### src/rtl/rcu_pll_lock_ctrl.sv
// RCU PLL lock controller: applies PLL configuration, qualifies lock, switches the system clock select.
// Optional automatic lock retry is enabled by defining RCU_LOCK_RETRY_EN.
`ifndef RCU_CLK_CFG_WIDTH
`define RCU_CLK_CFG_WIDTH 8
`endif

module rcu_pll_lock_ctrl #(
   parameter int CFG_WIDTH   = `RCU_CLK_CFG_WIDTH,
   parameter int GUARD_CYC   = 16,
   parameter int STABLE_CYC  = 64,
   parameter int TIMEOUT_CYC = 4096
`ifdef RCU_LOCK_RETRY_EN
   ,
   parameter int RETRY_NUM   = 3
`endif
) (
   input  logic                 clk_i,
   input  logic                 rst_n_i,
   input  logic                 cfg_upd_i,
   input  logic [CFG_WIDTH-1:0] cfg_i,
   input  logic                 pll_lock_i,
   input  logic                 err_clr_i,
   output logic [CFG_WIDTH-1:0] clk_cfg_o,
   output logic                 clk_sel_o,
   output logic                 locked_o,
   output logic                 busy_o,
   output logic                 lock_err_o,
   output logic [1:0]           err_code_o
);

   localparam int GW = $clog2(GUARD_CYC) + 1;
   localparam int SW = $clog2(STABLE_CYC) + 1;
   localparam int TW = $clog2(TIMEOUT_CYC) + 1;

   localparam logic [GW-1:0] GUARD_ZERO = GW'(1'b0);
   localparam logic [GW-1:0] GUARD_ONE  = GW'(1'b1);
   localparam logic [GW-1:0] GUARD_MAX  = {GW{1'b1}};
   localparam logic [GW-1:0] GUARD_LAST = GW'(GUARD_CYC - 1);
   localparam logic [SW-1:0] STB_ZERO   = SW'(1'b0);
   localparam logic [SW-1:0] STB_ONE    = SW'(1'b1);
   localparam logic [SW-1:0] STB_MAX    = {SW{1'b1}};
   localparam logic [SW-1:0] STB_LAST   = SW'(STABLE_CYC - 1);
   localparam logic [TW-1:0] TMO_ZERO   = TW'(1'b0);
   localparam logic [TW-1:0] TMO_ONE    = TW'(1'b1);
   localparam logic [TW-1:0] TMO_MAX    = {TW{1'b1}};
   localparam logic [TW-1:0] TMO_LAST   = TW'(TIMEOUT_CYC - 1);

   localparam logic [1:0] ERR_NONE    = 2'd0;
   localparam logic [1:0] ERR_TIMEOUT = 2'd1;
   localparam logic [1:0] ERR_LOST    = 2'd2;

   typedef enum logic [2:0] {
      ST_REF   = 3'd0,
      ST_GUARD = 3'd1,
      ST_WAIT  = 3'd2,
      ST_RUN   = 3'd3,
      ST_FAIL  = 3'd4
   } state_t;

   state_t               state_r, state_nxt_s;
   logic                 lock_meta_r, lock_sync_r;
   logic [CFG_WIDTH-1:0] shadow_r, shadow_nxt_s;
   logic [CFG_WIDTH-1:0] cfg_r, cfg_nxt_s;
   logic [GW-1:0]        guard_cnt_r, guard_cnt_nxt_s, guard_inc_s;
   logic [SW-1:0]        stb_cnt_r, stb_cnt_nxt_s, stb_inc_s;
   logic [TW-1:0]        tmo_cnt_r, tmo_cnt_nxt_s, tmo_inc_s;
   logic                 sel_r, sel_nxt_s;
   logic                 locked_r, locked_nxt_s;
   logic                 busy_r, busy_nxt_s;
   logic                 err_r, err_nxt_s;
   logic [1:0]           code_r, code_nxt_s;
   logic                 fail_s;
   logic [1:0]           fail_code_s;

   // Counters saturate rather than wrap.
   assign guard_inc_s = (guard_cnt_r == GUARD_MAX) ? guard_cnt_r : guard_cnt_r + GUARD_ONE;
   assign stb_inc_s   = (stb_cnt_r == STB_MAX) ? stb_cnt_r : stb_cnt_r + STB_ONE;
   assign tmo_inc_s   = (tmo_cnt_r == TMO_MAX) ? tmo_cnt_r : tmo_cnt_r + TMO_ONE;

`ifdef RCU_LOCK_RETRY_EN
   localparam int RW = $clog2(RETRY_NUM) + 1;
   localparam logic [RW-1:0] RETRY_ZERO = RW'(1'b0);
   localparam logic [RW-1:0] RETRY_ONE  = RW'(1'b1);
   localparam logic [RW-1:0] RETRY_LIM  = RW'(RETRY_NUM);

   logic [RW-1:0] retry_cnt_r, retry_cnt_nxt_s;
   logic          retry_pend_r, retry_pend_nxt_s;

   // Retry bookkeeping: a failure arms one re-entry into GUARD while retries remain.
   always_comb begin
      retry_cnt_nxt_s  = retry_cnt_r;
      retry_pend_nxt_s = 1'b0;
      if (cfg_upd_i) begin
         retry_cnt_nxt_s = RETRY_ZERO;
      end else if (fail_s) begin
         if (retry_cnt_r < RETRY_LIM) begin
            retry_cnt_nxt_s  = retry_cnt_r + RETRY_ONE;
            retry_pend_nxt_s = 1'b1;
         end else begin
            retry_pend_nxt_s = 1'b0;
         end
      end else if (state_nxt_s == ST_RUN) begin
         retry_cnt_nxt_s = RETRY_ZERO;
      end else begin
         retry_cnt_nxt_s = retry_cnt_r;
      end
   end

   // Retry count and pending flag registers.
   always_ff @(posedge clk_i or negedge rst_n_i) begin
      if (!rst_n_i) begin
         retry_cnt_r  <= RETRY_ZERO;
         retry_pend_r <= 1'b0;
      end else begin
         retry_cnt_r  <= retry_cnt_nxt_s;
         retry_pend_r <= retry_pend_nxt_s;
      end
   end
`endif

   // Two-flop synchronizer for the asynchronous PLL lock.
   always_ff @(posedge clk_i or negedge rst_n_i) begin
      if (!rst_n_i) begin
         lock_meta_r <= 1'b0;
         lock_sync_r <= 1'b0;
      end else begin
         lock_meta_r <= pll_lock_i;
         lock_sync_r <= lock_meta_r;
      end
   end

   // Next-state, counter and output decode.
   always_comb begin
      state_nxt_s     = state_r;
      shadow_nxt_s    = shadow_r;
      cfg_nxt_s       = cfg_r;
      guard_cnt_nxt_s = guard_cnt_r;
      stb_cnt_nxt_s   = stb_cnt_r;
      tmo_cnt_nxt_s   = tmo_cnt_r;
      fail_s          = 1'b0;
      fail_code_s     = ERR_NONE;
      err_nxt_s       = err_r;
      code_nxt_s      = code_r;
      if (cfg_upd_i) begin
         shadow_nxt_s    = cfg_i;
         guard_cnt_nxt_s = GUARD_ZERO;
         state_nxt_s     = ST_GUARD;
      end else begin
         case (state_r)
            ST_REF: state_nxt_s = ST_REF;
            ST_GUARD: begin
               if (guard_cnt_r == GUARD_LAST) begin
                  cfg_nxt_s     = shadow_r;
                  tmo_cnt_nxt_s = TMO_ZERO;
                  stb_cnt_nxt_s = STB_ZERO;
                  state_nxt_s   = ST_WAIT;
               end else begin
                  guard_cnt_nxt_s = guard_inc_s;
               end
            end
            ST_WAIT: begin
               tmo_cnt_nxt_s = tmo_inc_s;
               if (lock_sync_r) begin
                  stb_cnt_nxt_s = stb_inc_s;
               end else begin
                  stb_cnt_nxt_s = STB_ZERO;
               end
               // Qualification takes priority over a coincident timeout.
               if (lock_sync_r && (stb_cnt_r == STB_LAST)) begin
                  state_nxt_s = ST_RUN;
               end else if (tmo_cnt_r == TMO_LAST) begin
                  fail_s      = 1'b1;
                  fail_code_s = ERR_TIMEOUT;
                  state_nxt_s = ST_FAIL;
               end else begin
                  state_nxt_s = ST_WAIT;
               end
            end
            ST_RUN: begin
               if (!lock_sync_r) begin
                  fail_s      = 1'b1;
                  fail_code_s = ERR_LOST;
                  state_nxt_s = ST_FAIL;
               end else begin
                  state_nxt_s = ST_RUN;
               end
            end
            ST_FAIL: begin
`ifdef RCU_LOCK_RETRY_EN
               if (retry_pend_r) begin
                  guard_cnt_nxt_s = GUARD_ZERO;
                  state_nxt_s     = ST_GUARD;
               end else begin
                  state_nxt_s = ST_FAIL;
               end
`else
               state_nxt_s = ST_FAIL;
`endif
            end
            default: state_nxt_s = ST_REF;
         endcase
      end
      sel_nxt_s    = (state_nxt_s == ST_RUN);
      locked_nxt_s = (state_nxt_s == ST_RUN);
      busy_nxt_s   = (state_nxt_s == ST_GUARD) || (state_nxt_s == ST_WAIT);
      if (fail_s) begin
         err_nxt_s  = 1'b1;
         code_nxt_s = fail_code_s;
      end else if (err_clr_i) begin
         err_nxt_s  = 1'b0;
         code_nxt_s = ERR_NONE;
      end else begin
         err_nxt_s  = err_r;
         code_nxt_s = code_r;
      end
   end

   // FSM state register.
   always_ff @(posedge clk_i or negedge rst_n_i) begin
      if (!rst_n_i) begin
         state_r <= ST_REF;
      end else begin
         state_r <= state_nxt_s;
      end
   end

   // Datapath, counters and registered outputs.
   always_ff @(posedge clk_i or negedge rst_n_i) begin
      if (!rst_n_i) begin
         shadow_r    <= {CFG_WIDTH{1'b0}};
         cfg_r       <= {CFG_WIDTH{1'b0}};
         guard_cnt_r <= GUARD_ZERO;
         stb_cnt_r   <= STB_ZERO;
         tmo_cnt_r   <= TMO_ZERO;
         sel_r       <= 1'b0;
         locked_r    <= 1'b0;
         busy_r      <= 1'b0;
         err_r       <= 1'b0;
         code_r      <= ERR_NONE;
      end else begin
         shadow_r    <= shadow_nxt_s;
         cfg_r       <= cfg_nxt_s;
         guard_cnt_r <= guard_cnt_nxt_s;
         stb_cnt_r   <= stb_cnt_nxt_s;
         tmo_cnt_r   <= tmo_cnt_nxt_s;
         sel_r       <= sel_nxt_s;
         locked_r    <= locked_nxt_s;
         busy_r      <= busy_nxt_s;
         err_r       <= err_nxt_s;
         code_r      <= code_nxt_s;
      end
   end

   assign clk_cfg_o  = cfg_r;
   assign clk_sel_o  = sel_r;
   assign locked_o   = locked_r;
   assign busy_o     = busy_r;
   assign lock_err_o = err_r;
   assign err_code_o = code_r;

endmodule
### config.mk
export PLATFORM = asap7
export DESIGN_NAME = rcu_pll_lock_ctrl
export DESIGN_NICKNAME = d
export VERILOG_FILES = /design/src/rtl/rcu_pll_lock_ctrl.sv
export SDC_FILE = /design/constraint.sdc
export NUM_CORES = 1
export LEC_CHECK = 0
export BUFFER_PORTS_ARGS = -buffer_cell BUFx4_ASAP7_75t_R
export CAP_MARGIN = 20
export CORE_MARGIN = 3
export CORE_UTILIZATION = 60
export CORNER = TC
export CTS_BUF_LIST = BUFx8_ASAP7_75t_R
export DETAILED_ROUTE_END_ITERATION = 10
export PLACE_DENSITY = 0.82
export SETUP_SLACK_MARGIN = 5.0
export SYNTH_ARGS = -nofsm -noshare
export SYNTH_HDL_FRONTEND = slang
export SYNTH_SLANG_ARGS = --single-unit
export TNS_END_PERCENT = 100
### constraint.sdc
# times in ps, capacitances in fF
create_clock -name clk_i -period 340 [get_ports clk_i]
set_input_delay 85 -clock clk_i [delete_from_list [all_inputs] [get_ports clk_i]]
set_output_delay 85 -clock clk_i [all_outputs]
set_load 5 [all_outputs]
### asap7_excerpts/config.mk
# Excerpt of asap7/config.mk
# The design's config.mk overrides what is set with ?=.
export DONT_USE_CELLS          = *x1p*_ASAP7* *xp*_ASAP7*
export DONT_USE_CELLS          += SDF* ICG*
export IO_PLACER_H             ?= M4
export IO_PLACER_V             ?= M5
export MIN_ROUTING_LAYER       ?= M2
export MIN_CLK_ROUTING_LAYER   ?= M4
export MAX_ROUTING_LAYER       ?= M7
### asap7_excerpts/tech.lef
# Excerpt of asap7/lef/asap7_tech_1x_201209.lef
LAYER M2
  TYPE ROUTING ;
  DIRECTION HORIZONTAL ;
  WIDTH 0.018 ;
  PITCH 0.045 0.036 ;
END M2
LAYER M3
  TYPE ROUTING ;
  DIRECTION VERTICAL ;
  PITCH 0.036 ;
  WIDTH 0.018 ;
END M3
LAYER M4
  TYPE ROUTING ;
  DIRECTION HORIZONTAL ;
  PITCH 0.048 ;
  WIDTH 0.024 ;
END M4
LAYER M5
  TYPE ROUTING ;
  DIRECTION VERTICAL ;
  PITCH 0.048 ;
  WIDTH 0.024 ;
END M5
LAYER M6
  TYPE ROUTING ;
  DIRECTION HORIZONTAL ;
  PITCH 0.064 ;
  WIDTH 0.032 ;
END M6
LAYER M7
  TYPE ROUTING ;
  DIRECTION VERTICAL ;
  PITCH 0.064 ;
  WIDTH 0.032 ;
  TYPE ROUTING ;
  DIRECTION VERTICAL ;
END M7
# Excerpt of asap7/lef/asap7sc7p5t_28_R_1x_220121a.lef
SITE asap7sc7p5t
  CLASS CORE ;
  SIZE 0.054 BY 0.270 ;
END asap7sc7p5t
### asap7_excerpts/setRC.tcl
# Excerpt of asap7/setRC.tcl
# Resistance in kohm and capacitance in fF, per um of wire. Final timing uses extracted values instead.
set_layer_rc -layer M2 -resistance 4.62311E-02 -capacitance 1.84542E-01
set_layer_rc -layer M3 -resistance 3.63251E-02 -capacitance 1.53955E-01
set_layer_rc -layer M4 -resistance 2.03083E-02 -capacitance 1.89434E-01
set_layer_rc -layer M5 -resistance 1.93005E-02 -capacitance 1.71593E-01
set_layer_rc -layer M6 -resistance 1.18619E-02 -capacitance 1.76146E-01
set_layer_rc -layer M7 -resistance 1.25311E-02 -capacitance 1.47030E-01
set_wire_rc -signal -resistance 3.23151E-02 -capacitance 1.73323E-01
set_wire_rc -clock -resistance 5.13971E-02 -capacitance 1.44549E-01
### asap7_excerpts/cells.lib
/* Excerpt of the cell library that the flow read, with its values unchanged. Cells: for some kinds
   of gate, the type with the most total area after synthesis (run 1). It also covers part of the
   worst setup path after synthesis (run 1). Delay tables are given for some arcs of that path. The
   other tables are samples, cut to their first index points. Units and nominal conditions, the same
   in each file, are given once. Other cells, attributes and tables are omitted. */
/* asap7/lib/NLDM/asap7sc7p5t_OA_RVT_TT_nldm_211120.lib.gz */
library (asap7sc7p5t_OA_RVT_TT_nldm_211120) {
  delay_model : table_lookup;
  capacitive_load_unit (1,ff);
  leakage_power_unit : "1pW";
  time_unit : "1ps";
  voltage_unit : "1V";
  nom_temperature : 25;
  nom_voltage : 0.7;
  operating_conditions (PVT_0P7V_25C) {
    process : 1;
    temperature : 25;
    voltage : 0.7;
  }
  lu_table_template (delay_template_7x7_x1) {
    variable_1 : input_net_transition;
    variable_2 : total_output_net_capacitance;
  }
  power_lut_template (power_template_7x7_x1) {
    variable_1 : input_transition_time;
    variable_2 : total_output_net_capacitance;
  }
  cell (OA21x2_ASAP7_75t_R) {
    area : 0.10206;
    leakage_power () {
      value : 177.822;
    }
    pin (Y) {
      direction : output;
      function : "(A1 * B) + (A2 * B)";
      max_capacitance : 92.16;
      internal_power () {
        related_pin : "B";
        when : "(!A1 * A2)";
        rise_power (power_template_7x7_x1) {
          index_1 ("5, 10");
          index_2 ("1.44, 2.88");
          values ( \
            "0.171632, 0.179926", \
            "0.167973, 0.176017" \
          );
        }
      }
    }
    pin (A1) {
      direction : input;
      capacitance : 0.554684;
      rise_capacitance : 0.547145;
      fall_capacitance : 0.554684;
    }
    pin (A2) {
      direction : input;
      capacitance : 0.584891;
      rise_capacitance : 0.583924;
      fall_capacitance : 0.584891;
    }
    pin (B) {
      direction : input;
      capacitance : 0.572654;
      rise_capacitance : 0.572654;
      fall_capacitance : 0.565111;
    }
  }
  cell (OAI21x1_ASAP7_75t_R) {
    area : 0.11664;
    pin (Y) {
      direction : output;
      function : "(!A1 * !A2) + (!B)";
      max_capacitance : 46.08;
      timing () {
        related_pin : "A2";
        timing_sense : negative_unate;
        timing_type : combinational;
        cell_rise (delay_template_7x7_x1) {
          index_1 ("5, 10, 20, 40, 80, 160, 320");
          index_2 ("0.72, 1.44, 2.88, 5.76, 11.52, 23.04, 46.08");
          values ( \
            "10.3322, 13.1683, 18.7966, 29.9517, 52.2451, 96.7766, 185.788", \
            "11.6909, 14.5349, 20.1832, 31.3675, 53.6559, 98.1501, 187.188", \
            "14.1583, 17.2087, 22.8561, 34.0502, 56.3046, 100.952, 189.98", \
            "17.7709, 21.4119, 27.9083, 39.3948, 61.8334, 106.403, 195.057", \
            "22.9054, 27.3503, 35.5232, 49.1045, 72.5953, 117.166, 206.036", \
            "29.9966, 36.0839, 46.4939, 63.1631, 91.4179, 138.746, 228.205", \
            "40.5997, 48.6266, 61.9226, 83.4973, 119.041, 175.968, 270.975" \
          );
        }
      }
    }
    pin (A1) {
      direction : input;
      capacitance : 1.1124;
      rise_capacitance : 1.1124;
      fall_capacitance : 1.09705;
    }
    pin (A2) {
      direction : input;
      capacitance : 0.952497;
      rise_capacitance : 0.952497;
      fall_capacitance : 0.952422;
    }
    pin (B) {
      direction : input;
      capacitance : 1.25069;
      rise_capacitance : 1.24855;
      fall_capacitance : 1.25069;
    }
  }
}
/* asap7/lib/NLDM/asap7sc7p5t_SEQ_RVT_TT_nldm_220123.lib */
library (asap7sc7p5t_SEQ_RVT_TT_nldm_220123) {
  power_lut_template (passive_power_template_7x1) {
    variable_1 : input_transition_time;
  }
  cell (DFFASRHQNx1_ASAP7_75t_R) {
    area : 0.37908;
    leakage_power () {
      value : 288.555;
    }
    pin (QN) {
      direction : output;
      function : "IQN";
      max_capacitance : 46.08;
    }
    pin (CLK) {
      direction : input;
      capacitance : 0.462899;
      rise_capacitance : 0.462899;
      fall_capacitance : 0.461096;
      internal_power () {
        when : "(!D * !RESETN * !SETN * !QN)";
        rise_power (passive_power_template_7x1) {
          index_1 ("5, 10");
          values ( \
            "0.267014, 0.264108" \
          );
        }
      }
    }
    pin (D) {
      direction : input;
      capacitance : 0.561679;
      rise_capacitance : 0.561679;
      fall_capacitance : 0.558755;
    }
    pin (RESETN) {
      direction : input;
      capacitance : 0.73979;
      rise_capacitance : 0.73979;
      fall_capacitance : 0.737324;
    }
    pin (SETN) {
      direction : input;
      capacitance : 1.07945;
      rise_capacitance : 1.07724;
      fall_capacitance : 1.07945;
    }
    ff (IQN,IQNN) {
      clear : "!SETN";
      clocked_on : "CLK";
      next_state : "!D";
      preset : "!RESETN";
    }
  }
}
/* asap7/lib/NLDM/asap7sc7p5t_SIMPLE_RVT_TT_nldm_211120.lib.gz */
library (asap7sc7p5t_SIMPLE_RVT_TT_nldm_211120) {
  lu_table_template (delay_template_7x7_x1) {
    variable_1 : input_net_transition;
    variable_2 : total_output_net_capacitance;
  }
  cell (NAND2x1_ASAP7_75t_R) {
    area : 0.08748;
    leakage_power () {
      value : 91.2355;
    }
    pin (Y) {
      direction : output;
      function : "(!A) + (!B)";
      max_capacitance : 46.08;
    }
    pin (A) {
      direction : input;
      capacitance : 0.990183;
      rise_capacitance : 0.990183;
      fall_capacitance : 0.953971;
    }
    pin (B) {
      direction : input;
      capacitance : 0.990331;
      rise_capacitance : 0.988843;
      fall_capacitance : 0.990331;
    }
  }
  cell (OR2x2_ASAP7_75t_R) {
    area : 0.08748;
    pin (Y) {
      direction : output;
      function : "(A) + (B)";
      max_capacitance : 92.16;
      timing () {
        related_pin : "B";
        timing_sense : positive_unate;
        timing_type : combinational;
        cell_rise (delay_template_7x7_x1) {
          index_1 ("5, 10, 20, 40, 80, 160, 320");
          index_2 ("1.44, 2.88, 5.76, 11.52, 23.04, 46.08, 92.16");
          values ( \
            "17.883, 21.28, 27.3658, 38.9761, 61.8587, 107.498, 198.67", \
            "19.582, 23.0386, 29.118, 40.7352, 63.635, 109.222, 200.397", \
            "22.9323, 26.2979, 32.3602, 43.7692, 66.8108, 112.457, 203.633", \
            "28.5069, 31.9444, 38.0688, 49.646, 72.5021, 118.16, 209.345", \
            "36.1369, 39.7059, 45.89, 57.5065, 80.3852, 126.075, 217.271", \
            "46.4171, 50.254, 56.6471, 68.2843, 91.2092, 137.075, 228.201", \
            "60.1183, 64.5641, 71.2658, 83.1138, 105.81, 151.416, 242.608" \
          );
        }
      }
    }
    pin (A) {
      direction : input;
      capacitance : 0.506717;
      rise_capacitance : 0.495458;
      fall_capacitance : 0.506717;
    }
    pin (B) {
      direction : input;
      capacitance : 0.520764;
      rise_capacitance : 0.520764;
      fall_capacitance : 0.519559;
    }
  }
}
; Word level (Yosys, flattened, before mapping)
; Index checks and enable logic that the tools add are counted.
[word_totals]
out_inout_bits = 14
elab_cells = 74
reg_bits = 51
inputBits = 13
[op_classes]
n_bitwise = 1
add_sub_neg = 3
n_reduce_logical = 9
eq_ne = 18
mux = 31
[op_table]
columns = cell, n
row1 = $mux 13, 2
row2 = $pmux 13 s2, 1
row3 = $mux 7, 3
row4 = $mux 5, 4
row5 = $mux 3, 5
row6 = $pmux 7 s2, 1
row7 = $add 13x1->13 const B, 1
row8 = $eq 13x12->1 const B, 1
row9 = $eq 13x13->1 const B, 1
row10 = $eq 3x2->1 const B, 4
row11 = $pmux 3 s4, 1
row12 = $mux 1, 8
row13 = $mux 2, 4
row14 = $ne 2x2->1 const B, 4
row15 = $reduce_and 4->1, 2
row16 = $add 7x1->7 const B, 1
row17 = $eq 7x6->1 const B, 1
row18 = $eq 7x7->1 const B, 1
row19 = $eq 3x1->1 const B, 2
row20 = $reduce_and 3->1, 2
row21 = $reduce_bool 2->1, 3
row22 = $add 5x1->5 const B, 1
row23 = $eq 5x4->1 const B, 1
row24 = $eq 5x5->1 const B, 1
row25 = 7 further kinds, 7

; Depth between registers and ports, before layout
; Gate-level depths: netlist (run 1).
[logic_depth]
depth_word = 7
depth_mapped = 7
ltp_nobuf = 6

; Least setup slack after synthesis (run 1)
; OpenSTA, ideal clock, no wires.
[synth_path]
path_kind = register to register
start = reg tmo_cnt_r[0]
end = reg tmo_cnt_r[10]
path_slack_ps = 31.1
setup_ps = 27.9
stages_incl_launch_ff = 8
period_less_slack_ps = 308.9
t_required_ps = 312.1
path_buffers = 1
arrival_ps = 281.0
path_cell_list = DFFASRHQNx1 -> OR4x1 -> OR4x2 -> NOR3x2 -> OR2x2 -> BUFx3 -> AOI21x1 -> OAI21x1
[synth_between]
elab_chain_cells = 3
elab_cells_between_ends = 6
classes_between = add/sub (1) / eq/ne (2) / mux (2) / reduce/logical (1)
[synth_lines]
columns = element, line
row1 = "start, declared", 66  ; logic [TW-1:0] tmo_cnt_r, tmo_cnt_nxt_s, tmo_inc_s;
row2 = "start signal, assigned", 245  ; tmo_cnt_r <= tmo_cnt_nxt_s;
row3 = $add 13x1->13 / $eq 13x13->1 (equally long branches), 78  ; assign tmo_inc_s = (tmo_cnt_r == TMO_MAX) ? tmo_cnt_r : tmo_cnt_r + TMO_ONE;
row4 = $mux 13 / $ne 2x2->1 (equally long branches), n/a
row5 = $pmux 13 s2 / $reduce_and 4->1 (equally long branches), n/a
; Parallel ways exist; a longest one is shown, timed or not. The select of a mux whose other input is x is not followed.
; A chain may end at the register's enable or synchronous reset.

; Final worst setup path (run 1)
[layout_path]
start = reg guard_cnt_r[3]
end = reg stb_cnt_r[4]
[layout_between]
elab_chain_cells = 3
[layout_lines]
columns = element, line
row1 = "start, declared", 64  ; logic [GW-1:0] guard_cnt_r, guard_cnt_nxt_s, guard_inc_s;
row2 = "start signal, assigned", 243  ; guard_cnt_r <= guard_cnt_nxt_s;
row3 = $eq 5x4->1, 152  ; if (guard_cnt_r == GUARD_LAST) begin
row4 = $ne 2x2->1 (no line), n/a
row5 = $reduce_and 4->1 (no line), n/a
row6 = "end signal, assigned", 244  ; stb_cnt_r <= stb_cnt_nxt_s;
row7 = "end, declared", 65  ; logic [SW-1:0] stb_cnt_r, stb_cnt_nxt_s, stb_inc_s;
; Every way passes these cells.

; Cells and area after synthesis (run 1), for the excerpt's cell types
[synth_cells_by_type]
columns = cell, n, total_area_um2
row1 = DFFASRHQNx1, 51, 19.333
row2 = OA21x2, 15, 1.531
row3 = NAND2x1, 17, 1.487
row4 = OAI21x1, 10, 1.166
row5 = OR2x2, 7, 0.612
row6 = other types (25), 144, 12.612
row7 = total, 244, 36.742

; Slew, load and delay along the worst setup path after synthesis (run 1)
; OpenSTA, ideal clock, no wires.
[synth_path_start]
path_kind = register to register
launch_clock_arrival_ps = 0.0
[synth_arcs]
columns = cell, pins, edge_in_out, input_slew_ps, load_cap_fF, arc_delay_ps, t_out_ps
row1 = DFFASRHQNx1, CLK->QN, rise->fall, 0.0, 4.60, 73.5, 73.5
row2 = OR4x1, A->Y, fall->fall, 49.1, 2.11, 49.8, 123.3
row3 = OR4x2, C->Y, fall->fall, 24.1, 6.14, 61.6, 184.8
row4 = NOR3x2, B->Y, fall->rise, 33.8, 3.88, 23.5, 208.3
row5 = OR2x2, B->Y, rise->rise, 28.2, 0.63, 23.3, 231.6
row6 = BUFx3, A->Y, rise->rise, 8.7, 6.29, 24.0, 255.6
row7 = AOI21x1, B->Y, rise->fall, 22.5, 0.95, 12.1, 267.7
row8 = OAI21x1, A2->Y, fall->rise, 19.3, 0.56, 13.3, 281.0
[synth_path_end]
arrival_ps = 281.0
t_required_ps = 312.1
path_slack_ps = 31.1

==> out/metrics.yaml, run 1 <==
final_layout:
  fillers: 288
  fin_nets: 343
  area_growth_pct: 22.3
  diodes: 0
  seqCellArea_sq_um: 19.3
  postLayoutCellArea_sq_um: 44.9
  drive_gt1_share_pct: 24.2
  final_util_pct: 76.4
  multi_input_area_sq_um: 15.3
clock_tree:
  htreeDepth: 2
  cts_tree: "done"
  cts_made_buffers: 5
  cts_buffer_depth: 2
  cts_setup_buffers: 0
  path_clk_slew_ps: 19
  cts.sinks: 51
  cts-resized-gates: 0
  root_buffer: "BUFx8"
  clock_latency_ps: 50
  cts_hold_buf: 0
setup_path:
  start_kind: "flop"
  crit_path_end_kind: "flop"
  rr_worst_depth: 6
  path_class: "reg -> reg"
  cp_max_fo: 12
  r2r-end: "stb_cnt_r[4]$_DFFE_PN0P_"
  reg2reg_from: "guard_cnt_r[3]$_DFFE_PN0P_"
  reg2reg_slack_ps: 20
  required_ps: 372
  worstPathArrival_ps: 353
global_route:
  grt_pass1_wl_microns: 1050
  grt_pass1_vias: 2246
  grt_overflow_total: 0
  grtUsageTotal_pct: 4.09
  grt_max_degree: 52
timing:
  rsz0062_at_grt: "no"
  maxClockFrequency_mhz: 3120
  slew_headroom_pct: 61.5
  skew_ps: 3.34
  worst_pin_slew_ps: 123
  final_max_slew_viol_count: 0
  tns_ps: 0
  period_share_pct: 94.2
  finalHoldViolCount: 0
  final-setup-viol-count: 0
  period_needed_ps: 320
logic_synthesis:
  postSynthAreaPerCell_sq_um: 0.151
  ys_types: 30
  netlist_area_sq_um: 36.7
  synth.top_cells.by_count: "DFFASRHQNx1 (51), INVx1 (33), NAND2x1 (17), OR3x1 (17), NOR2x1 (16)"
  synth.top_cell.area_share_pct: 52.6
  ys_warn_count: 1
  yosys.area.top_type: "DFFASRHQNx1"
  ys.flop_type: "DFFASRHQNx1"
  yosys-top-cells-area: "DFFASRHQNx1 (53%), OA21x2 (4.2%), NAND2x1 (4.0%)"
  seq_area_frac_synth_pct: 52.6
  synth-seq-cells: 51
  synthCells: 244
  synth-async-reset-ratio_pct: 100
  synth_most_common_cell: "DFFASRHQNx1"
route:
  wl_m4_microns: 62
  first_pass_iters: 4
  wirelength_m2_microns: 230
  wirelength_microns: 628
  drc: 0
  wl_per_cell_microns: 1.62
  first_iter_violations: 57
  wl_m3_microns: 301
  avgViaCountPerCell: 6.35
  vias: 2457
  ant_nets: 0
power_and_ir_drop:
  combPwrFrac_pct: 9.5
  power.density_nw_per_um2: 6160
  power_frac_clock_pct: 42.4
  switching_share_pct: 29.7
  peakVddDrop_mv: 2.09
  switchingPower_mw: 0.0824
  p_int_mw: 0.195
  leakage_nw: 34.3
  p_seq_share_pct: 48.2
run_status:
  outcome: "finished, final reports clean"
floorplan:
  start_util_pct: 62.5
  core.rowCount: 28
  die_y_microns: 13.8
  placeableCoreArea_sq_um: 58.8
  ios: 27
  die_area_sq_um: 191
  dieWidth_microns: 13.8
placement:
  finalWeightedCongestion: 0.543
  place_area_sq_um: 43.6
  port-buffer-count: 26
  hpwl_microns: 480
hold_path:
  hp-start: "pll_lock_i"
  min_to: "lock_meta_r$_DFF_PN0_"
  hold_class: "in -> reg"
  min_path_cells: 1
run:
  maxCapViolations: 0
[worst max-delay path, cell delays in order, from the launching register on]
cell and delay, ps:
DFFASRHQNx1 76, NOR2x1 26, AND4x1 44, AOI22x1 42, OR5x1 69, OAI21x1 17, AND3x1 26
[kinds of logic (layout without fill, tap and decap cells)]
kind of cell,after synthesis,in the layout,synth area share (%)
and+or+nand+nor,96,96,24.9
AOI/OAI and AO/OA,53,53,15.9
DFF,51,51,52.6
buffers and inverters,41,78,5.56
xor gates and xnor gates,2,2,0.913
other,1,51,0.119
[metrics by stage]
step	std cells	power (mW)	worst slack, ps	hold WS (ps)
2_1_floorplan	294	0.153	31.1	46.6
3_3_place_gp	379	0.162	20.6	47.4
3_5_place_dp	379	0.163	16.0	47.9
4_1_cts	387	0.278	22.4	42.1
5_1_grt	387	0.286	10.2	40.7
6_report	387	0.277	19.8	42.8
[cell type report]
cell class / instances / share of cell area [%]
clock buffer: 5 / 1.95
clock inverter: 3 / 1.07
tap: 56 / 3.63
sequential: 51 / 43.0
multi-input combinational: 151 / 34.1
tie: 51 / 4.96
timing repair buffer: 37 / 8.05
inverter: 33 / 3.21
[how the worst max path moves through the flow]
stage                          startpoint                        end  slack (ps)  depth (start not counted)
2_1_floorplan    tmo_cnt_r[0]$_DFFE_PN0P_  tmo_cnt_r[10]$_DFFE_PN0P_          31                          7
3_3_place_gp                    cfg_upd_i   stb_cnt_r[4]$_DFFE_PN0P_          21                          7
3_5_place_dp                    cfg_upd_i   stb_cnt_r[4]$_DFFE_PN0P_          16                          7
4_1_cts        guard_cnt_r[3]$_DFFE_PN0P_   stb_cnt_r[4]$_DFFE_PN0P_          22                          6
5_1_grt        guard_cnt_r[3]$_DFFE_PN0P_   stb_cnt_r[4]$_DFFE_PN0P_          10                          6
6_report       guard_cnt_r[3]$_DFFE_PN0P_   stb_cnt_r[4]$_DFFE_PN0P_          20                          6
[power by group through the flow]
stage               registers [mW]  logic (mW)  clock network [mW]
floorplan                    0.137      0.0158                   0
global placement             0.137      0.0257                   0
detailed placement           0.137      0.0261                   0
CTS                          0.133      0.0261               0.119
global route                 0.134      0.0281               0.125
finish                       0.133      0.0262               0.117
[state kept, by name, summed over array words and instances, names as in the netlist]
name	flops
state_r	3
guard_cnt_r	5
lock_meta_r	1
shadow_r	8
busy_o	1
tmo_cnt_r	13
lock_err_o	1
lock_sync_r	1
clk_cfg_o	8
stb_cnt_r	7
err_code_o	2
locked_o	1
[cells in the final DEF (no fill, tap or decap), types with 2 or more instances in the layout]
cell	netlist	routed
BUFx3	1	11
DFFASRHQNx1	51	51
AOI21x1	7	7
OR4x1	12	12
OR2x2	7	7
OA211x2	5	5
OR4x2	2	2
OA21x2	15	15
AO21x1	12	12
NOR2x1	16	16
BUFx8	0	5
TIEHIx1	1	51
OAI21x1	10	10
BUFx4	0	26
NAND2x1	17	17
INVx1	33	33
OR3x1	17	17
AND4x1	2	2
AND2x2	2	2
OR5x1	5	5
AND3x1	12	12
[routing by layer]
| metal | up-vias | part of all wire, % | track usage [%] |
|---|---|---|---|
| M7 | - | 0 | 0 |
| M5 | 0 | 5.3 | 1.82 |
| M3 | 131 | 48 | 7.75 |
| M6 | 0 | 0 | 0 |
| M1 | 951 | - | - |
| M2 | 1342 | 37 | 8.81 |
| M4 | 33 | 9.9 | 1.57 |
No activity file was read; power rests on OpenSTA's default activity.
==> run 2: changes to the inputs <==
--- a/config.mk
+++ b/config.mk
@@ -7,12 +7,14 @@
 export LEC_CHECK = 0
 export BUFFER_PORTS_ARGS = -buffer_cell BUFx4_ASAP7_75t_R
 export CAP_MARGIN = 20
+export CORE_ASPECT_RATIO = 1.4
 export CORE_MARGIN = 3
 export CORE_UTILIZATION = 60
 export CORNER = TC
 export CTS_BUF_LIST = BUFx8_ASAP7_75t_R
 export DETAILED_ROUTE_END_ITERATION = 10
 export PLACE_DENSITY = 0.82
+export RECOVER_POWER = 25
 export SETUP_SLACK_MARGIN = 5.0
 export SYNTH_ARGS = -nofsm -noshare
 export SYNTH_HDL_FRONTEND = slang
==> run 2 against run 1 <==
Against the previous run: first-iteration DRC count rose by 16%; via count is 0.61% higher; sequential power about the same; clock power shrank 3%; count of clock-buffer cells in the layout did not move; critical endpoint unchanged.
==> out/metrics.yaml, run 2 (synthesized netlist as in run 1, its figures left out) <==
run_status:
  outcome: "finished, final reports clean"  # unchanged
final_layout:
  regMostFlops: "tmo_cnt_r"  # unchanged
  diodes: 0  # unchanged
  seqCellArea_sq_um: 19.3  # unchanged
  multi_input_area_sq_um: 15.3  # unchanged
  fillers: 289  # was 288
  final_cell_mix: "DFFASRHQNx1 (51), TIEHIx1 (51), INVx1 (33), BUFx4 (25)"  # was DFFASRHQNx1 (51), TIEHIx1 (51), INVx1 (33), BUFx4 (26)
  instances_no_fill: 397  # was 387
  fin_nets: 343  # unchanged
  drive_gt1_share_pct: 24.2  # unchanged
  area_growth_pct: 22.5  # was 22.3%
  largest_reg_flops: 13  # unchanged
setup_path:
  reg2reg_from: "state_r[0]$_DFF_PN0_"  # was guard_cnt_r[3]$_DFFE_PN0P_
  crit_path_end_kind: "flop"  # unchanged
  startpoint: "state_r[0]$_DFF_PN0_"  # was guard_cnt_r[3]$_DFFE_PN0P_
  worstPathArrival_ps: 347  # was 353 ps
  path_cells: "INVx1, AND4x1, AOI22x1, OR5x1, OAI21x1, AND3x1"  # was NOR2x1, AND4x1, AOI22x1, OR5x1, OAI21x1, AND3x1
  path_class: "reg -> reg"  # unchanged
  required_ps: 371  # was 372 ps
  critPathBufInv: 1  # was 0
  cp_slowest_stage_delay_ps: 79  # was 76 ps
  critical-path-slowest-cell: "DFFASRHQNx1"  # unchanged
  cp_max_fo: 15  # was 12
  critical-path-top-delay-family: "simple AND/OR/NAND/NOR gates"  # unchanged
  start_kind: "flop"  # unchanged
power_and_ir_drop:
  power.density_nw_per_um2: 6070  # was 6160 nW/um^2
  p_int_mw: 0.194  # was 0.195 mW
  combPwrFrac_pct: 9.6  # was 9.5%
  power_frac_clock_pct: 41.5  # was 42.4%
  leakage_nw: 34.4  # was 34.3 nW
  switching_share_pct: 29.1  # was 29.7%
  peakVddDrop_mv: 1.98  # was 2.09 mV
  finalPower_mw: 0.273  # was 0.277 mW
  p_seq_share_pct: 48.9  # was 48.2%
  switchingPower_mw: 0.0794  # was 0.0824 mW
global_route:
  grt_max_degree: 52  # unchanged
  grtUsageTotal_pct: 4.18  # was 4.09%
  grt_pass1_wl_microns: 1080  # was 1050 microns
  grt_overflow_total: 0  # unchanged
  grt_pass1_vias: 2364  # was 2246
clock_tree:
  htreeDepth: 2  # unchanged
  cts.sinks: 51  # unchanged
  cts_hold_buf: 0  # unchanged
  cts_buffer_depth: 2  # unchanged
  path_clk_slew_ps: 19  # about the same
  cts-resized-gates: 0  # unchanged
  clock_latency_ps: 50  # about the same
  cts_setup_buffers: 0  # unchanged
  root_buffer: "BUFx8"  # unchanged
  cts_tree: "done"  # unchanged
  cts_made_buffers: 5  # unchanged
floorplan:
  die_area_sq_um: 192  # was 191 sq um
  ios: 27  # unchanged
  placeableCoreArea_sq_um: 58.7  # was 58.8 sq um
  core.rowCount: 33  # was 28
  start_util_pct: 62.6  # was 62.5%
  die_y_microns: 15.3  # was 13.8 microns
  dieWidth_microns: 12.6  # was 13.8 microns
route:
  wl_m3_microns: 333  # was 301 microns
  wirelength_m2_microns: 221  # was 230 microns
  vias: 2472  # was 2457
  drc: 0  # unchanged
  ant_nets: 0  # unchanged
  wl_m4_microns: 54  # was 62 microns
  avgViaCountPerCell: 6.23  # was 6.35
  first_pass_iters: 2  # was 4
  first_iter_violations: 66  # was 57
  wirelength_microns: 651  # was 628 microns
  wl_per_cell_microns: 1.64  # was 1.62 microns
placement:
  hpwl_microns: 496  # was 480 microns
  placedCellCount: 389  # was 379
  port-buffer-count: 26  # unchanged
  pre_cts_slack_ps: 6.15  # was 16.0 ps
  finalWeightedCongestion: 0.525  # was 0.543
timing:
  holdWs_ps: 43.2  # was 42.8 ps
  finalHoldViolCount: 0  # unchanged
  slew_headroom_pct: 31.2  # was 61.5%
  maxClockFrequency_mhz: 3170  # was 3120 MHz
  tns_ps: 0  # unchanged
  postLayoutSetupSlackWorst_ps: 24.7  # was 19.8 ps
  skew_ps: 3.15  # was 3.34 ps
  final-setup-viol-count: 0  # unchanged
  rsz0062_at_grt: "no"  # unchanged
  period_share_pct: 92.7  # was 94.2%
  worst_pin_slew_ps: 220  # was 123 ps
  final_max_slew_viol_count: 0  # unchanged
  period_needed_ps: 315  # was 320 ps
hold_path:
  hold_class: "in -> reg"  # unchanged
  hp-start: "pll_lock_i"  # unchanged
run:
  maxCapViolations: 0  # unchanged
run 2: path summary, 6_finish.rpt:
check | end | slack [ps] | depth (start not counted)
max | stb_cnt_r[4]$_DFFE_PN0P_ | 25 | 6
min | lock_meta_r$_DFF_PN0_ | 43 | 1
max reg2reg | stb_cnt_r[4]$_DFFE_PN0P_ | 25 | 6
min reg2reg | lock_sync_r$_DFF_PN0_ | 49 | 1
max in group asynchronous | stb_cnt_r[3]$_DFFE_PN0P_ | 220 | 1
min in group asynchronous | clk_cfg_o[1]$_DFFE_PN0P_ | 73 | 1
run 2: final cells by class:
cell class | count | share of cell area [%]
Timing Repair Buffer | 37 | 8.10
Clock inverter | 3 | 0.518
Inverter | 33 | 3.21
Tap cell | 66 | 4.28
Multi-Input combinational cell | 151 | 34.0
Tie cell | 51 | 4.96
Clock buffer | 5 | 1.94
Sequential cell | 51 | 43.0
run 2: power by group through the flow:
stage | Combinational, mW | Sequential [mW] | Clock [mW]
floorplan | 0.0158 | 0.137 | 0
global placement | 0.0258 | 0.137 | 0
detailed placement | 0.0260 | 0.137 | 0
CTS | 0.0261 | 0.134 | 0.114
global route | 0.0280 | 0.134 | 0.119
finish | 0.0262 | 0.134 | 0.113
run 2: routing by layer:
layer  track usage, %  share of wire, %  vias up
M1                  -                 -      951
M2               8.34                34     1366
M3               8.68                51      127
M4               1.26               8.3       28
M5               2.06               6.5        0
M6                  0                 0        0
M7                  0                 0        -
run 2: metrics by stage:
| stage | util, % | instance area, sq um |
|---|---|---|
| 4_1_cts | 76.7 | 45.0 |
| 3_3_place_gp | 74.8 | 43.9 |
| 6_report | 76.7 | 45.0 |
| 3_5_place_dp | 74.8 | 43.9 |
| 2_1_floorplan | - | 38.9 |
| 5_1_grt | 76.7 | 45.0 |
==> run 3: changes to the inputs <==
--- a/config.mk
+++ b/config.mk
@@ -5,6 +5,7 @@
 export SDC_FILE = /design/constraint.sdc
 export NUM_CORES = 1
 export LEC_CHECK = 0
+export ABC_AREA = 1
 export BUFFER_PORTS_ARGS = -buffer_cell BUFx4_ASAP7_75t_R
 export CAP_MARGIN = 20
 export CORE_ASPECT_RATIO = 1.4
==> run 3 against run 2 <==
Against the previous run: setup slack improved by 10 ps; non-clock buffer count down 3; design area increased by 8.7%; fmax increased by 3.3%; via count increased by 2.4%; utilization decreased by 2.3 points; die area rose by 6.8%; global-route usage about the same; clock power hardly changed.
==> out/metrics.yaml, run 3 <==
run_status:
  outcome: "finished, final reports clean"  # unchanged
placement:
  placedCellCount: 440  # was 389
  hpwl_microns: 519  # was 496 microns
  finalWeightedCongestion: 0.535  # was 0.525
  pre_cts_slack_ps: 34.8  # was 6.15 ps
  port-buffer-count: 26  # unchanged
  place_area_sq_um: 47.9  # was 43.9 sq um
setup_path:
  critical-path-slowest-cell: "DFFASRHQNx1"  # unchanged
  cp_max_fo: 20  # was 15
  path_cells: "INVx1, AND3x1, AND4x1, NOR2x2, INVx3, NAND2x1, OAI21x1"  # was INVx1, AND4x1, AOI22x1, OR5x1, OAI21x1, AND3x1
  required_ps: 369  # was 371 ps
  start_kind: "flop"  # unchanged
  critical-path-top-delay-family: "simple AND/OR/NAND/NOR gates"  # unchanged
  crit_path_end_kind: "flop"  # unchanged
  cp_slowest_stage_delay_ps: 69  # was 79 ps
  critPathBufInv: 2  # was 1
  path_class: "reg -> reg"  # unchanged
  worstPathArrival_ps: 334  # was 347 ps
power_and_ir_drop:
  switching_share_pct: 30.7  # was 29.1%
  power.density_nw_per_um2: 5780  # was 6070 nW/um^2
  switchingPower_mw: 0.0869  # was 0.0794 mW
  leakage_nw: 36.5  # was 34.4 nW
  finalPower_mw: 0.283  # was 0.273 mW
  p_seq_share_pct: 48.2  # was 48.9%
  combPwrFrac_pct: 12.9  # was 9.6%
  p_int_mw: 0.196  # was 0.194 mW
  power_frac_clock_pct: 38.9  # was 41.5%
  peakVddDrop_mv: 2.61  # was 1.98 mV
hold_path:
  hold_class: "in -> reg"  # unchanged
run:
  maxCapViolations: 0  # unchanged
final_layout:
  postLayoutCellArea_sq_um: 48.9  # was 45.0 sq um
  instances_no_fill: 447  # was 397
  final_cell_mix: "DFFASRHQNx1 (51), TIEHIx1 (51), INVx1 (49), NAND2x1 (43), BUFx4 (25)"  # was DFFASRHQNx1 (51), TIEHIx1 (51), INVx1 (33), BUFx4 (25)
  diodes: 0  # unchanged
  area_growth_pct: 18.8  # was 22.5%
  fin_nets: 390  # was 343
  multi_input_area_sq_um: 18.6  # was 15.3 sq um
  fillers: 363  # was 289
  final_util_pct: 74.3  # was 76.7%
  largest_reg_flops: 13  # unchanged
  drive_gt1_share_pct: 21.5  # was 24.2%
  seqCellArea_sq_um: 19.3  # unchanged
  regMostFlops: "tmo_cnt_r"  # unchanged
logic_synthesis:
  synth-simple-area-share_pct: 24.7  # was 24.9%
  synth-async-reset-ratio_pct: 100  # unchanged
  synth.top_cells.by_count: "DFFASRHQNx1 (51), INVx1 (49), NAND2x1 (43)"  # was DFFASRHQNx1 (51), INVx1 (33), NAND2x1 (17), OR3x1 (17), NOR2x1 (16)
  ys_warn_count: 1  # unchanged
  yosys-top-cells-area: "DFFASRHQNx1 (47%), NAND2x1 (9.1%), OAI21x1 (6.8%)"  # was DFFASRHQNx1 (53%), OA21x2 (4.2%), NAND2x1 (4.0%)
  yosys.area.top_type: "DFFASRHQNx1"  # unchanged
  synthAdderAreaFrac_pct: 0  # unchanged
  synth_comb_area_leader: "simple AND/OR/NAND/NOR gates"  # unchanged
  synth_compound_area_share_pct: 17.4  # was 15.9%
  seq_area_frac_synth_pct: 46.9  # was 52.6%
  synth-seq-cells: 51  # unchanged
  postSynthAreaPerCell_sq_um: 0.140  # was 0.151 sq um
  synth.top_cell.area_share_pct: 46.9  # was 52.6%
  synth_xor_area_share_pct: 3.15  # was 0.913%
  synthCells: 294  # was 244
  ys.flop_type: "DFFASRHQNx1"  # unchanged
  synth_most_common_cell: "DFFASRHQNx1"  # unchanged
  ys_types: 28  # was 30
  netlist_area_sq_um: 41.2  # was 36.7 sq um
route:
  first_iter_violations: 67  # was 66
  first_pass_iters: 4  # was 2
  wirelength_microns: 674  # was 651 microns
  ant_nets: 0  # unchanged
  wl_per_cell_microns: 1.51  # was 1.64 microns
  drc: 0  # unchanged
  vias: 2531  # was 2472
  avgViaCountPerCell: 5.66  # was 6.23
clock_tree:
  clock_latency_ps: 49  # was 50 ps
  cts.sinks: 51  # unchanged
  cts_tree: "done"  # unchanged
  cts-resized-gates: 0  # unchanged
  cts_buffer_depth: 2  # unchanged
  root_buffer: "BUFx8"  # unchanged
  path_clk_slew_ps: 18  # was 19 ps
  htreeDepth: 2  # unchanged
  cts_setup_buffers: 0  # unchanged
  cts_made_buffers: 5  # unchanged
  cts_hold_buf: 0  # unchanged
timing:
  finalHoldViolCount: 0  # unchanged
  worst_pin_slew_ps: 225  # was 220 ps
  slew_headroom_pct: 29.8  # was 31.2%
  period_needed_ps: 305  # was 315 ps
  final-setup-viol-count: 0  # unchanged
  maxClockFrequency_mhz: 3280  # was 3170 MHz
  final_max_slew_viol_count: 0  # unchanged
  holdWs_ps: 43.1  # was 43.2 ps
  period_share_pct: 89.7  # was 92.7%
  tns_ps: 0  # unchanged
  postLayoutSetupSlackWorst_ps: 34.9  # was 24.7 ps
  rsz0062_at_grt: "no"  # unchanged
  skew_ps: 3.03  # was 3.15 ps
global_route:
  grt_pass1_wl_microns: 1130  # was 1080 microns
  grtUsageTotal_pct: 4.16  # was 4.18%
  grt_pass1_vias: 2521  # was 2364
  grt_overflow_total: 0  # unchanged
  grt_max_degree: 52  # unchanged
floorplan:
  core.rowCount: 35  # was 33
  placeableCoreArea_sq_um: 65.8  # was 58.7 sq um
  die_area_sq_um: 205  # was 192 sq um
  ios: 27  # unchanged
  dieWidth_microns: 13.0  # was 12.6 microns
  start_util_pct: 62.6  # about the same
  die_y_microns: 15.8  # was 15.3 microns
## run 3: cell types whose count changed after synthesis, moves of 6 or more
cell     before  now
OR3x1        17    9
OR2x2         7    0
XOR2x2        1    7
AO21x1       12   24
NAND2x1      17   43
NOR2x1       16   23
INVx1        33   49
OR4x1        12    1
OAI21x1      10   24
## run 3: final cells by class
class	instances	share of cell area, %
Clock buffer	5	1.79
Clock inverter	2	0.328
Inverter	52	4.80
Multi-Input combinational cell	182	38.1
Sequential cell	51	39.5
Tap cell	70	4.17
Tie cell	51	4.56
Timing Repair Buffer	34	6.79
## run 3: kinds of logic (layout without fill, tap and decap cells)
group,Yosys count,in the layout
flip-flops,51,51
AO/OA/AOI/OAI,69,69
AND/OR/NAND/NOR,105,105
XOR/XNOR,8,8
other,1,51
buffers and inverters,60,93
## run 3: path summary, 6_finish.rpt
path,from,to,slack [ps],depth (start not counted)
max,state_r[1]$_DFF_PN0_,tmo_cnt_r[1]$_DFFE_PN0P_,35,7
min,pll_lock_i,lock_meta_r$_DFF_PN0_,43,1
max reg2reg,state_r[1]$_DFF_PN0_,tmo_cnt_r[1]$_DFFE_PN0P_,35,7
min reg2reg,lock_meta_r$_DFF_PN0_,lock_sync_r$_DFF_PN0_,48,1
max in group asynchronous,rst_n_i,lock_meta_r$_DFF_PN0_,217,1
min in group asynchronous,rst_n_i,stb_cnt_r[1]$_DFFE_PN0P_,74,1
## run 3: metal layers
metal  wire [microns]  up-vias  global-route usage, %
M1                  -     1031                      -
M2                223     1367                   8.00
M3                350      112                   8.81
M4                 67       21                   1.68
M5                 33        0                   1.69
M6                  0        0                      0
M7                  0        -                      0
## run 3: power by group through the flow
stage	logic, mW	registers (mW)	clock network, mW
6_report	0.0364	0.136	0.110
5_1_grt	0.0385	0.137	0.117
4_1_cts	0.0364	0.136	0.112
3_5_place_dp	0.0363	0.140	0
3_3_place_gp	0.0358	0.140	0
2_1_floorplan	0.0260	0.139	0
